===== src/rtl/ifq_line_buffer.sv =====
// Instruction fetch queue line buffer.
// Stores whole cache lines (WORDS instructions each) and presents one instruction per pop.
// The buffer steps through the words of the head line, then releases that line.
// Optional macro IFQ_BYPASS_EN lets a line pushed into an empty buffer appear on dout in the same cycle.
module ifq_line_buffer #(
  parameter int unsigned DEPTH  = 4,
  parameter int unsigned INST_W = 32,
  parameter int unsigned WORDS  = 4,
  parameter int unsigned PC_W   = 32
) (
  input  logic                    clk,
  input  logic                    reset,
  input  logic                    flush,
  input  logic                    push_fifo,
  input  logic [INST_W*WORDS-1:0] din_line,
  input  logic [PC_W-1:0]         din_pc,
  input  logic [1:0]              din_offset,
  input  logic                    pop_fifo,
  output logic [INST_W-1:0]       dout,
  output logic [PC_W-1:0]         dout_pc,
  output logic                    dout_valid,
  output logic                    fifo_empty,
  output logic                    fifo_full,
  output logic                    overflow_err
);

  localparam int unsigned PtrW = (DEPTH > 1) ? $clog2(DEPTH) : 1;
  localparam int unsigned CntW = PtrW + 1;

  typedef logic [PtrW-1:0] ptr_t;

  // Entry storage is deliberately left out of reset.
  logic [INST_W*WORDS-1:0] line_q [DEPTH];
  logic [PC_W-1:0]         pc_q   [DEPTH];
  logic [1:0]              off_q  [DEPTH];

  ptr_t            wr_ptr_q, wr_ptr_d;
  ptr_t            rd_ptr_q, rd_ptr_d;
  logic [CntW-1:0] count_q, count_d;
  logic [1:0]      word_idx_q, word_idx_d;
  logic            overflow_q, overflow_d;

  logic push_ok, pop_eff, bypass, byp_pop, store, release_line;
  ptr_t rd_ptr_nxt;

  // Select one instruction out of a line.
  function automatic logic [INST_W-1:0] word_sel(input logic [INST_W*WORDS-1:0] ln,
                                                 input logic [1:0] idx);
    logic [INST_W-1:0] w;
    w = '0;
    for (int k = 0; k < int'(WORDS); k++) begin
      if (k == int'(idx)) w = ln[k*INST_W +: INST_W];
    end
    return w;
  endfunction

  // Flags and the accept/consume qualifiers.
  always_comb begin
    fifo_empty = (count_q == '0);
    fifo_full  = (count_q == CntW'(DEPTH));
    push_ok    = push_fifo && !fifo_full && !flush;
`ifdef IFQ_BYPASS_EN
    bypass     = fifo_empty && push_fifo && !flush;
`else
    bypass     = 1'b0;
`endif
    dout_valid   = !fifo_empty || bypass;
    pop_eff      = pop_fifo && dout_valid && !flush;
    byp_pop      = bypass && pop_eff;
    // A bypassed line whose only word is consumed on arrival is never stored.
    store        = push_ok && !(byp_pop && (din_offset == 2'd3));
    release_line = pop_eff && !fifo_empty && (word_idx_q == 2'd3);
    rd_ptr_nxt   = rd_ptr_q + 1'b1;
  end

  // Head instruction and its byte address.
  always_comb begin
    dout    = '0;
    dout_pc = '0;
    if (bypass) begin
      dout    = word_sel(din_line, din_offset);
      dout_pc = din_pc + PC_W'({din_offset, 2'b00});
    end else if (!fifo_empty) begin
      dout    = word_sel(line_q[rd_ptr_q], word_idx_q);
      dout_pc = pc_q[rd_ptr_q] + PC_W'({word_idx_q, 2'b00});
    end
  end

  // Next-state for pointers, occupancy, word index and the sticky overflow flag.
  always_comb begin
    wr_ptr_d   = wr_ptr_q;
    rd_ptr_d   = rd_ptr_q;
    count_d    = count_q;
    word_idx_d = word_idx_q;
    overflow_d = overflow_q | (push_fifo && fifo_full && !flush);
    if (flush) begin
      wr_ptr_d   = '0;
      rd_ptr_d   = '0;
      count_d    = '0;
      word_idx_d = 2'd0;
    end else begin
      if (store)        wr_ptr_d = wr_ptr_q + 1'b1;
      if (release_line) rd_ptr_d = rd_ptr_nxt;
      unique case ({store, release_line})
        2'b10:   count_d = count_q + 1'b1;
        2'b01:   count_d = count_q - 1'b1;
        default: count_d = count_q;
      endcase
      if (fifo_empty) begin
        if (store) word_idx_d = byp_pop ? (din_offset + 2'd1) : din_offset;
      end else if (pop_eff) begin
        if (word_idx_q != 2'd3) begin
          word_idx_d = word_idx_q + 2'd1;
        end else if (count_d == '0) begin
          word_idx_d = 2'd0;
        end else if (store && (rd_ptr_nxt == wr_ptr_q)) begin
          // New head is the entry being written on this very edge.
          word_idx_d = din_offset;
        end else begin
          word_idx_d = off_q[rd_ptr_nxt];
        end
      end
    end
  end

  // Control state register.
  always_ff @(posedge clk or posedge reset) begin
    if (reset) begin
      wr_ptr_q   <= '0;
      rd_ptr_q   <= '0;
      count_q    <= '0;
      word_idx_q <= 2'd0;
      overflow_q <= 1'b0;
    end else begin
      wr_ptr_q   <= wr_ptr_d;
      rd_ptr_q   <= rd_ptr_d;
      count_q    <= count_d;
      word_idx_q <= word_idx_d;
      overflow_q <= overflow_d;
    end
  end

  // Line storage write at the tail.
  always_ff @(posedge clk) begin
    if (store) begin
      line_q[wr_ptr_q] <= din_line;
      pc_q[wr_ptr_q]   <= din_pc;
      off_q[wr_ptr_q]  <= din_offset;
    end
  end

  assign overflow_err = overflow_q;

endmodule


===== config.mk =====
export PLATFORM = asap7
export DESIGN_NAME = ifq_line_buffer
export DESIGN_NICKNAME = d
export VERILOG_FILES = /design/src/rtl/ifq_line_buffer.sv
export SDC_FILE = /design/constraint.sdc
export NUM_CORES = 1
export LEC_CHECK = 0
export BUFFER_PORTS_ARGS = -buffer_cell BUFx2_ASAP7_75t_R
export CAP_MARGIN = 20
export CORE_AREA = 1.2 1.2 40.1 40.3
export CORNER = BC
export DETAILED_ROUTE_END_ITERATION = 10
export DIE_AREA = 0 0 41.3 41.5
export GPL_ROUTABILITY_DRIVEN = 0
export MAX_ROUTING_LAYER = M5
export PLACE_DENSITY_LB_ADDON = 0.2
export SKIP_LAST_GASP = 1
export SLEW_MARGIN = 20
export SYNTH_ARGS = -nofsm -noshare
export SYNTH_HDL_FRONTEND = slang
export SYNTH_SLANG_ARGS = --single-unit

===== constraint.sdc =====
# times in ps, capacitances in fF
create_clock -name clk -period 450 [get_ports clk]
set_input_delay 22.5 -clock clk [delete_from_list [all_inputs] [get_ports clk]]
set_output_delay 22.5 -clock clk [all_outputs]
set_load 0.5 [all_outputs]

# Word-level counts from Yosys, hierarchy flattened
# Memory sizes are Yosys's and may differ from the RTL's.
# Cells that the tools add are included.
# totals
mem_count,3
out_inout_bits,68
ramBits,648
wordCells,66
inputBits,167
reg_bits,10
# op_classes
n_bitwise,1
addsub,6
reduce_logical,19
muxes,22
eq_ne,10
# memory_table
memory,words,word_bits,rd,rd_ports_with_merged_regs,write_ports,line,source
line_q,4,128,1,0,1,33,logic [INST_W*WORDS-1:0] line_q [DEPTH];
pc_q,4,32,1,0,1,34,logic [PC_W-1:0] pc_q [DEPTH];
off_q,4,2,1,0,1,35,logic [1:0] off_q [DEPTH];
# ops
operator,n
2-to-1 mux 32 bit,6
adder 32 x 4 -> 32 bit,1
2-to-1 mux 2 bit,11
logical AND 1 bit,9
"adder 2 x 1 -> 2 bit, second input constant",3
zero test 3 bit,2
2-to-1 mux 3 bit,2
case mux 3 bit (2 select lines),1
"equality test 2 bit, first input constant",2
"equality test 2 bit, second input constant",2
nonzero test 2 bit,2
"adder 3 x 1 -> 3 bit, second input constant",1
"equality test 3 bit, second input constant",1
zero test 1 bit,3
"!= test 3 x 2 -> 1 bit, second input constant",1
nonzero test 3 bit,1
"subtractor 3 x 1 -> 3 bit, second input constant",1
"equality test 1 x 2 -> 1 bit, first input constant",1
"equality test 2 x 1 -> 1 bit, second input constant",1
equality test 2 bit,1
zero test 2 bit,1
2-to-1 mux 1 bit,2
"!= test 2 bit, second input constant",1
AND reduction 2 bit,1
bitwise OR 1 bit,1

# Depth between registers and ports, before layout
# Gate-level depths: netlist (run 1).
# depth
ltp_word,15
mapped_depth,17
depth_no_buf,12

# Worst setup path before layout (run 1)
# No wires, ideal clock.
# synth_timing
path_type,register -> output
from,register rd_ptr_q[0]
to,output dout_pc[26]
slack_ps,18.1
required_time_ps,427.5
n_path_buf,7
path_stages_with_launch,18
t_arrival_ps,409.4
cell_sequence,DFFASRHQNx1 -> BUFx2 -> BUFx2 -> BUFx2 -> BUFx2 -> BUFx2 -> BUFx2 -> AND2x2 -> AO21x1 -> OA21x2 -> FAx1 -> INVx1 -> AOI221x1 -> AND4x1 -> BUFx2 -> AND5x1 -> XOR2x2 -> AND2x2
# synth_via
elab_chain_cells,3
# synth_lines
element,line,source
start: declaration,38,"ptr_t rd_ptr_q, rd_ptr_d;"
start signal: assignment,136,rd_ptr_q <= rd_ptr_d;
memory (4 x 32 bit),-,
adder 32 x 4 -> 32 bit,85,"dout_pc = pc_q[rd_ptr_q] + PC_W'({word_idx_q, 2'b00});"
2-to-1 mux 32 bit,83,end else if (!fifo_empty) begin
end: declaration,20,"output logic [PC_W-1:0] dout_pc,"
# Every way passes these cells.

# Final worst setup path (run 1)
# layout_timing
from,register rd_ptr_q[0]
to,output dout[16]
# layout_via
elab_chain_cells,6
# layout_lines
element,line,source
memory (4 x 128 bit) *,-,
2-to-1 mux 32 bit (3 in series),52,if (k == int'(idx)) w = ln[k*INST_W +: INST_W];
2-to-1 mux 32 bit *,52,
2-to-1 mux 32 bit *,83,
end: declaration,19,"output logic [INST_W-1:0] dout,"
# Every way passes the cells marked *; elsewhere a longest branch is shown, timed or not.

==> reports/metrics.cfg, run 1 <==
[grt]
overflow=0
grt_pass1_vias=30536
grt_first_pass_wirelength_um=17500
track_usage_pct=10.5
grt_max_degree=108

[floorplanning]
dieArea_mm2=0.00171
core_area_mm2=0.00151
die_h_um=41.5
rows=144
die_w_um=41.3
io_pins=235
start_util_pct=29.9

[placement]
placed_area_um2=466
placed_cells=3972
dp_hpwl_um=7550
portBuffers=234

[synth]
synth_comb_area_leader=compound AO/OA/AOI/OAI gates
yosys.area_share.simple_pct=24.4
yosys_warnings=1
netlist_instances=3590
synth_top_area_cell=DFFHQNx1
netlist_area_um2=451
synthFlopType=DFFHQNx1
synth-xor-area-share_pct=0.925
synth_fa_ha_area_share_pct=0.0453
yosys-top-cells-area=DFFHQNx1 42%, AO21x1 13%, NOR2x1 13%, OA211x2 7.2%, NAND2x1 5.4%
synth_compound_area_share_pct=24.5
ys_seq_area_share_pct=42.8
syn_avg_cell_area_um2=0.126
ys_seq_elements=658
synthArstFlopShare_pct=1.52
yosysTopAreaCellShare_pct=41.9
ys_types=37

[clock_network]
clk-insertion-delay-late_ps=78
cts_root_buf=BUFx8
numClockSinks=658
cts.htree.levels=2
clk_pin_slew_ps=16
cts_buffers=39
cts_tree=done
ctsLongestPathBuffers=3

[final_layout]
fin_area_um2=546
nFillCells=7726
nets=4683
drive_gt1_share_pct=37.9
area_growth_pct=21.2
fin_cells=4904
n_antenna_cell=0

[drt]
via_count=33351
ant_nets=0
routed_via_density=6.80
wl_per_cell_um=2.40
dr.first_iter.drc_count=626
first_pass_iters=4
drc=0
drt_wl_total_um=11800

[power_and_ir_drop]
clkPwrFrac_pct=22.1
power_frac_comb_pct=29.4
seqPwrFrac_pct=48.5
p_switching_w=0.00225
power.density_mw_per_mm2=14500
p_int_w=0.00565
ir_worst_vdd_v=0.00386
sw_frac_of_total_pct=28.5
p_leak_nw=340

[sta]
drv_slew=0
setup_viol_count_final=0
fin_crit_ps=447
period_share_pct=99.4
worstMarginPinSlew_ps=225
finalClockSkew_ps=9.18
hold_viol_final=0
max_freq_mhz=2240
slew_headroom_pct=29.8

[setup_path]
r2r_end=word_idx_q[0]$_DFFE_PP0P_
cp_max_fo=104
crit_buf_inv=4
crit_family=buffers and inverters
cpMaxStageDelayCell=DFFASRHQNx1
max_stage_delay_ps=43
crit_path_cell_trace=BUFx6f -> BUFx4f -> BUFx10 -> NAND2x1 -> OA211x2 -> OR3x1 -> AND3x1 -> OA21x2 -> BUFx2
crit_path_start_kind=register
ff2ff_setup_slack_ps=108
worst_ep_arrival_time_ps=425
crit_path_end_kind=primary output
rr_startpoint=count_q[2]$_DFF_PP0_
reg2reg_depth=10
worstSetupPathType=reg -> out
critPathRequiredTime_ps=428

[min_path]
hold_path_class=in -> reg
holdCritStartpoint=pop_fifo
hold_end=word_idx_q[1]$_DFFE_PP0P_
hold_path_depth=6

[outcome]
status=finished, final reports clean

[run]
drv_cap=0

==> power by group through the flow <==
| stage | sequential (W) | combinational [W] | clock, W |
|---|---|---|---|
| 6_report | 0.00383 | 0.00233 | 0.00175 |
| 5_1_grt | 0.00387 | 0.00245 | 0.00184 |
| 4_1_cts | 0.00384 | 0.00231 | 0.00178 |
| 3_5_place_dp | 0.00390 | 0.00201 | 0 |
| 3_3_place_gp | 0.00391 | 0.00201 | 0 |
| 2_1_floorplan | 0.00386 | 0.00177 | 0 |
==> placed cells by master (no fill, tap or decap), drive strengths merged, types with 2 or more instances in the layout <==
master,synthesis,routed
OR5,4,4
TIEHI,1,10
CKINVDC,0,4
DFFHQN,648,648
AOI21,2,2
DFFASRHQN,10,10
OA211,277,277
OR2,22,22
AOI22,5,5
AND3,73,73
AND5,2,2
AND2,82,82
NOR3,2,2
OAI21,26,26
XNOR2,15,15
AO221,8,8
INV,283,289
AO21,691,691
OR4,6,6
AO22,4,4
BUF,282,1216
AO211,28,28
OA21,46,46
AND4,7,7
NAND3,4,4
NOR2,656,656
XOR2,11,11
OA222,3,3
OR3,110,110
NAND2,279,279
==> synth_stat cells, types with 2 or more instances <==
cell	instances
NOR2x1	656
AO21x1	691
INVx1	281
OR4x1	6
OR5x1	4
AND5x1	2
OR2x2	21
AND3x1	73
AND2x2	82
AO211x2	28
XNOR2x2	15
XOR2x2	11
OA211x2	277
AND4x1	7
AO221x1	8
OA21x2	46
AO22x1	4
NAND3x1	4
AOI21x1	2
AOI22x1	5
DFFASRHQNx1	10
NOR3x1	2
BUFx3	4
BUFx2	278
DFFHQNx1	648
OR3x1	110
OA222x2	3
OAI21x1	26
NAND2x1	278
==> worst min-delay path, stage by stage <==
cell and delay, ps:
BUFx2 11, BUFx2 16, INVx1 9, OR3x1 12, OAI21x1 5, AO32x1 18
==> layer usage <==
metal  wire length, um  global-route usage, %  share of wire (%)
M4                 523                   1.39                4.4
M2                5430                   20.2                 46
M3                5520                   16.2                 47
M5                 302                   1.46                2.6
M7                   0                      -                  0
M6                   0                      -                  0
==> timing repair <==
item | CTS | global route
hold buffers | 810 | 48
setup endpoints to repair | 18 | 19
hold endpoints to repair | 668 | 52
resized for setup | 8 | 4
pin swaps | 1 | 0
setup buffers | 3 | 1
==> flip-flops by register name, summed over array words and instances (netlist names) <==
| signal | flops |
|---|---|
| count_q | 3 |
| line_q | 512 |
| off_q | 8 |
| overflow_err | 1 |
| pc_q | 128 |
| rd_ptr_q | 2 |
| word_idx_q | 2 |
| wr_ptr_q | 2 |
==> worst max-delay path by stage <==
stage,from,endpoint,depth (start not counted)
finish,rd_ptr_q[0]$_DFFE_PP0P_,dout[16],9
global route,rd_ptr_q[0]$_DFFE_PP0P_,dout[13],9
CTS,rd_ptr_q[0]$_DFFE_PP0P_,dout_pc[27],13
detailed placement,rd_ptr_q[0]$_DFFE_PP0P_,dout_pc[23],13
global placement,rd_ptr_q[0]$_DFFE_PP0P_,dout_pc[23],13
floorplan,rd_ptr_q[0]$_DFFE_PP0P_,dout_pc[26],17
==> per-stage QoR <==
step / util, % / total power, W / setup WS [ps] / TNS (ps) / hold slack (ps)
5_1_grt: 36.2 / 0.00817 / -13.4 / -73.5 / 1.27
3_5_place_dp: 30.9 / 0.00592 / 66.9 / 0 / 42.3
4_1_cts: 35.9 / 0.00793 / 4.02 / 0 / -44.0
6_report: 36.2 / 0.00790 / 2.80 / 0 / 6.89
3_3_place_gp: 30.9 / 0.00591 / 67.8 / 0 / 42.2
2_1_floorplan: - / 0.00563 / 18.1 / 0 / 20.6
==> cells by family after synthesis <==
logic type | count (synthesis)
flip-flops | 658
other | 1
adder cells (fa/ha/maj) | 1
AO/OA/AOI/OAI | 1092
XOR/XNOR | 26
AND/OR/NAND/NOR | 1247
buffers and inverters | 565
==> cell type report <==
class	instances	area (um^2)	share of cell area, %
clock buffers	59	14.2	2.61
multi-input cells	2366	225	41.3
tie cells	10	0.437	0.0801
well taps	361	10.5	1.93
inverters	283	12.5	2.29
flip-flops and latches	658	193	35.3
clock inverters	10	2.01	0.368
repair buffers	1157	88.2	16.2
Power figures use the tool's default switching activity.
==> run 2: changes to the inputs <==
==> constraint.sdc (replaced) <==
# times in ps, capacitances in fF
create_clock -name clk -period 440 [get_ports clk]
set_input_delay 22 -clock clk [delete_from_list [all_inputs] [get_ports clk]]
set_output_delay 22 -clock clk [all_outputs]
set_load 0.5 [all_outputs]
==> run 2 against run 1 <==
  * The run now ends with slew limit, setup timing unresolved
  * Power rose by 3.2%
  * Utilization rose by 0.31 points
  * Die area did not move
  * Non-clock buffer count rose by 34
  * Count of clock-buffer cells in the layout rose by 4
  * Critical path depth rose by 1
  * Clock power rose by 6%
  * Wire length rose by 2.5%
  * Worst hold slack got worse by 0.60 ps
  * Register-to-register slack got worse by 16 ps
  * Sequential power rose by 2%
==> reports/metrics.cfg, run 2 (synthesized netlist as in run 1, its figures left out) <==
[final_layout]
drive_gt1_share_pct=38.6
fin_area_um2=551
final_common_cell=BUFx2
largest_reg_flops=512
reg.largest.list=line_q x512, pc_q x128, off_q x8
area_growth_pct=22.2
n_antenna_cell=0
mostFrequentLayoutCells=1102 x BUFx2, 691 x AO21x1, 656 x NOR2x1
top_register=line_q
nets=4718

[setup_path]
crit_path_frequent_cell=OA211x2
worstSetupPathType=reg -> out
crit_path_start_kind=register
worst_ep_arrival_time_ps=467
cpMaxStageDelayCell=DFFASRHQNx1
max_stage_delay_ps=43
crit_path_end_kind=primary output
critPathRequiredTime_ps=418
cp_max_fo=118
crit_path_cell_trace=BUFx6f -> BUFx24 -> BUFx12f -> BUFx3 -> NAND2x1 -> OA211x2 -> OA21x2 -> AO221x2 -> OA211x2 -> BUFx2

[floorplanning]
io_pins=235
dieArea_mm2=0.00171
rows=144
start_util_pct=29.9
die_w_um=41.3
core_area_mm2=0.00151
die_h_um=41.5

[power_and_ir_drop]
p_int_w=0.00585
seqPwrFrac_pct=48.0
p_leak_nw=349
sw_frac_of_total_pct=28.3
ir_worst_vdd_v=0.00434
finalPower_w=0.00816
power.density_mw_per_mm2=14800
p_switching_w=0.00231
power_frac_comb_pct=29.3
clkPwrFrac_pct=22.7

[sta]
period_share_pct=111
slew_headroom_pct=-17.4
fin_setup_tns_ps=-1087
finalClockSkew_ps=9.01
worstMarginPinSlew_ps=376
layout_setup_ws_ps=-48.6
grt_setup_unrepaired=yes
hold_viol_final=0
worst_hold_slack_ps=6.29
drv_slew=25
max_freq_mhz=2050
setup_viol_count_final=32
fin_crit_ps=489

[drt]
drt_wl_total_um=12100
drc=0
first_pass_iters=4
ant_nets=0
via_count=33932
routed_via_density=6.87
dr.first_iter.drc_count=643
wl_per_cell_um=2.44

[clock_network]
cts_tree=done
clk-insertion-delay-late_ps=78
cts_root_buf=BUFx8
cts.htree.levels=2
cts_buffers=39
clk_pin_slew_ps=15
numClockSinks=658
ctsLongestPathBuffers=3

[run]
drv_cap=0

[grt]
track_usage_pct=10.5
grt_max_degree=113
overflow=0
grt_first_pass_wirelength_um=17600
grt_pass1_vias=30833

[outcome]
violations=slew limit, setup timing
status=complete, but fails checks

[placement]
placed_area_um2=466
pre_cts_slack_ps=60.8
portBuffers=234
dp_hpwl_um=7550

[min_path]
hold_path_class=in -> reg

run 2: changes by cell type in the layout (fill, tap and decap cells not counted), moves of 4 or more:
| cell | change |
|---|---|
| BUFx12 | +4 |
| NAND2x1 | -5 |
| NAND2x2 | +5 |
| BUFx12f | +5 |
| BUFx3 | +19 |
| BUFx4f | +8 |
run 2: per-layer routing:
layer / track usage, % / routed length, um / share of wire [%]
M2: 20.2 / 5490 / 45
M6: - / 0 / 0
M3: 16.1 / 5700 / 47
M5: 1.63 / 330 / 2.7
M7: - / 0 / 0
M4: 1.36 / 554 / 4.6
run 2: cell type report:
class	count	area, um^2
clock buffer	63	15.5
clock inverter	7	1.04
fill	7744	959
inverter	283	12.5
multi-input combinational	2367	226
sequential	658	193
tap	361	10.5
tie	10	0.437
timing repair buffer	1191	92.1
run 2: power groups by stage:
stage	clock (W)	sequential, W	combinational, W
final	0.00185	0.00392	0.00239
after global routing	0.00194	0.00396	0.00252
after CTS	0.00188	0.00392	0.00236
after detailed placement	0	0.00399	0.00206
after global placement	0	0.00399	0.00205
after floorplan	0	0.00395	0.00181
run 2: final timing paths:
kind | startpoint | to | slack, ps | depth (start not counted)
min in group asynchronous | reset | overflow_err$_DFF_PP0_ | 12 | 7
max in group asynchronous | reset | count_q[0]$_DFF_PP0_ | 409 | 7
setup reg to reg | count_q[2]$_DFF_PP0_ | word_idx_q[1]$_DFFE_PP0P_ | 92 | 9
hold reg to reg | overflow_err$_DFF_PP0_ | overflow_err$_DFF_PP0_ | 46 | 2
hold / removal | flush | count_q[2]$_DFF_PP0_ | 6 | 4
setup / recovery | rd_ptr_q[0]$_DFFE_PP0P_ | dout[11] | -49 | 10
run 2: per-stage QoR:
step,cells,util [%]
floorplan,3599,-
global placement,3971,30.8
finish,4940,36.5
detailed placement,3971,30.8
CTS,4854,35.9
global route,4940,36.5
run 2: timing repair:
item                                   in CTS  in global routing
setup endpoints to repair                  22                 42
cloned                                      0                 11
resized for setup                           2                 51
pin swaps                                   1                 12
setup buffers                               3                 19
endpoints found under the hold margin     668                 50
hold buffers                              810                 56
run 2: worst max-delay path, delay by kind of cell, from the launching register on:
| kind | cells | cell delay [ps] |
|---|---|---|
| buffers and inverters | 5 | 111 |
| DFF | 1 | 43 |
| AOI/OAI and AO/OA | 4 | 107 |
| and+or+nand+nor | 1 | 7 |
==> run 3: changes to the inputs <==
--- a/config.mk
+++ b/config.mk
@@ -11,7 +11,6 @@
 export CORNER = BC
 export DETAILED_ROUTE_END_ITERATION = 10
 export DIE_AREA = 0 0 41.3 41.5
-export GPL_ROUTABILITY_DRIVEN = 0
 export MAX_ROUTING_LAYER = M5
 export PLACE_DENSITY_LB_ADDON = 0.2
 export SKIP_LAST_GASP = 1
==> constraint.sdc (replaced) <==
# times in ps, capacitances in fF
create_clock -name clk -period 590 [get_ports clk]
set_input_delay 29.5 -clock clk [delete_from_list [all_inputs] [get_ports clk]]
set_output_delay 29.5 -clock clk [all_outputs]
set_load 0.5 [all_outputs]
==> run 3 against run 2 <==
  * The run now ends clean
  * Via count shrank 2.5%
  * Worst hold slack better by 2.3 ps
  * Global-route usage grew 0.050 points
  * Combinational power shrank 26%
  * Power decreased by 26%
  * Wire length is 2.1% lower
  * Sequential cell count is the same
  * Count of clock-buffer cells in the layout decreased by 8
  * Clock skew down 0.29 ps
  * Sequential power fell by 26%
  * Largest cell class unchanged
==> reports/metrics.cfg, run 3 (synthesized netlist as in run 1, its figures left out) <==
[sta]
slew_headroom_pct=25.8
worstMarginPinSlew_ps=237
fin_setup_tns_ps=0
finalClockSkew_ps=8.72
period_share_pct=90.2
grt_setup_unrepaired=no
max_freq_mhz=1880
setup_viol_count_final=0
hold_viol_final=0
layout_setup_ws_ps=57.7
fin_crit_ps=532
drv_slew=0

[setup_path]
crit_path_end_kind=primary output
crit_path_start_kind=register
critPathRequiredTime_ps=561
cp_max_fo=33
worstSetupPathType=reg -> out
ff2ff_setup_slack_ps=203
worst_ep_arrival_time_ps=503

[min_path]
hold_path_class=in -> reg

[final_layout]
nets=4589
mostFrequentLayoutCells=1024 x BUFx2, 691 x AO21x1, 656 x NOR2x1
n_antenna_cell=0
area_growth_pct=19.3
largest_reg_flops=512
drive_gt1_share_pct=36.5
final_common_cell=BUFx2
top_register=line_q
reg.largest.list=line_q x512, pc_q x128, off_q x8

[grt]
overflow=0
track_usage_pct=10.6
grt_first_pass_wirelength_um=17600
grt_max_degree=136
grt_pass1_vias=30605

[placement]
portBuffers=234
place.gp.congestion=0.603
dp_hpwl_um=7450
pre_cts_slack_ps=136

[clock_network]
ctsLongestPathBuffers=3
clk-insertion-delay-late_ps=78
clk_pin_slew_ps=14
cts_buffers=39
numClockSinks=658
cts_tree=done
post-cts-setup-buffers=0
cts_resized=0
cts.htree.levels=2
cts_root_buf=BUFx8

[power_and_ir_drop]
p_leak_nw=332
ir_worst_vdd_v=0.00269
power.density_mw_per_mm2=11300

[floorplanning]
die_w_um=41.3
dieArea_mm2=0.00171
rows=144
io_pins=235
die_h_um=41.5
start_util_pct=29.9
core_area_mm2=0.00151

[drt]
routed_via_density=6.88
dr.first_iter.drc_count=605
drc=0
via_count=33097
wl_per_cell_um=2.46
ant_nets=0
first_pass_iters=4
drt_wl_total_um=11800

[outcome]
status=finished, final reports clean

[run]
drv_cap=0

==> run 3: area by class of cell <==
cell class / count / area, um^2
clock inverters: 14 / 2.06
clock buffers: 55 / 14.7
flip-flops and latches: 658 / 193
tie cells: 10 / 0.437
multi-input cells: 2366 / 225
inverters: 283 / 12.5
repair buffers: 1063 / 79.6
fillers: 7750 / 972
well taps: 361 / 10.5
==> run 3: final timing paths <==
check / from / to / cells after the start
max: rd_ptr_q[1]$_DFFE_PP0P_ / dout_pc[23] / 11
min: din_line[10] / line_q[2][10]$_DFFE_PP_ / 5
max reg2reg: rd_ptr_q[1]$_DFFE_PP0P_ / word_idx_q[0]$_DFFE_PP0P_ / 8
min reg2reg: overflow_err$_DFF_PP0_ / overflow_err$_DFF_PP0_ / 2
max in group asynchronous: reset / rd_ptr_q[0]$_DFFE_PP0P_ / 7
min in group asynchronous: reset / overflow_err$_DFF_PP0_ / 7
==> run 3: through the flow <==
| stage | total power [W] | cell area (um^2) | utilization (%) | std cells | hold WS (ps) |
|---|---|---|---|---|---|
| after floorplan | 0.00430 | 451 | - | 3599 | 27.6 |
| after global placement | 0.00451 | 463 | 30.7 | 3953 | 46.3 |
| after detailed placement | 0.00451 | 463 | 30.7 | 3953 | 46.3 |
| after CTS | 0.00609 | 537 | 35.6 | 4807 | 0.0293 |
| after global routing | 0.00625 | 538 | 35.6 | 4810 | 0.114 |
| final | 0.00605 | 538 | 35.6 | 4810 | 8.59 |
==> run 3: repair_timing <==
action	in CTS	in global routing
setup endpoints to repair	0	0
hold buffers	785	0
hold endpoints to repair	667	0
==> run 3: critical path, cell delays in order, from the launching register on <==
cell	delay (ps)
DFFASRHQNx1	97
INVx3	57
OA21x2	31
OR2x2	19
FAx1	19
INVx1	18
AOI221x1	26
AND4x1	53
AND4x1	40
XNOR2x2	27
AND2x2	13
BUFx2	13
==> run 3: routing by layer <==
layer | vias to the layer above | global-route usage, % | routed length [um]
M2 | 18341 | 20.3 | 5420
M4 | 231 | 1.39 | 544
M3 | 977 | 16.3 | 5550
M7 | - | - | 0
M6 | 0 | - | 0
M5 | 0 | 1.41 | 312
M1 | 13548 | - | -
==> run 3: report_power, final <==
group          switching [W]  total [W]  internal [W]
Combinational       0.000680    0.00176       0.00108
Sequential          0.000384    0.00292       0.00254
Clock               0.000654    0.00137      0.000719
Total                0.00172    0.00605       0.00434
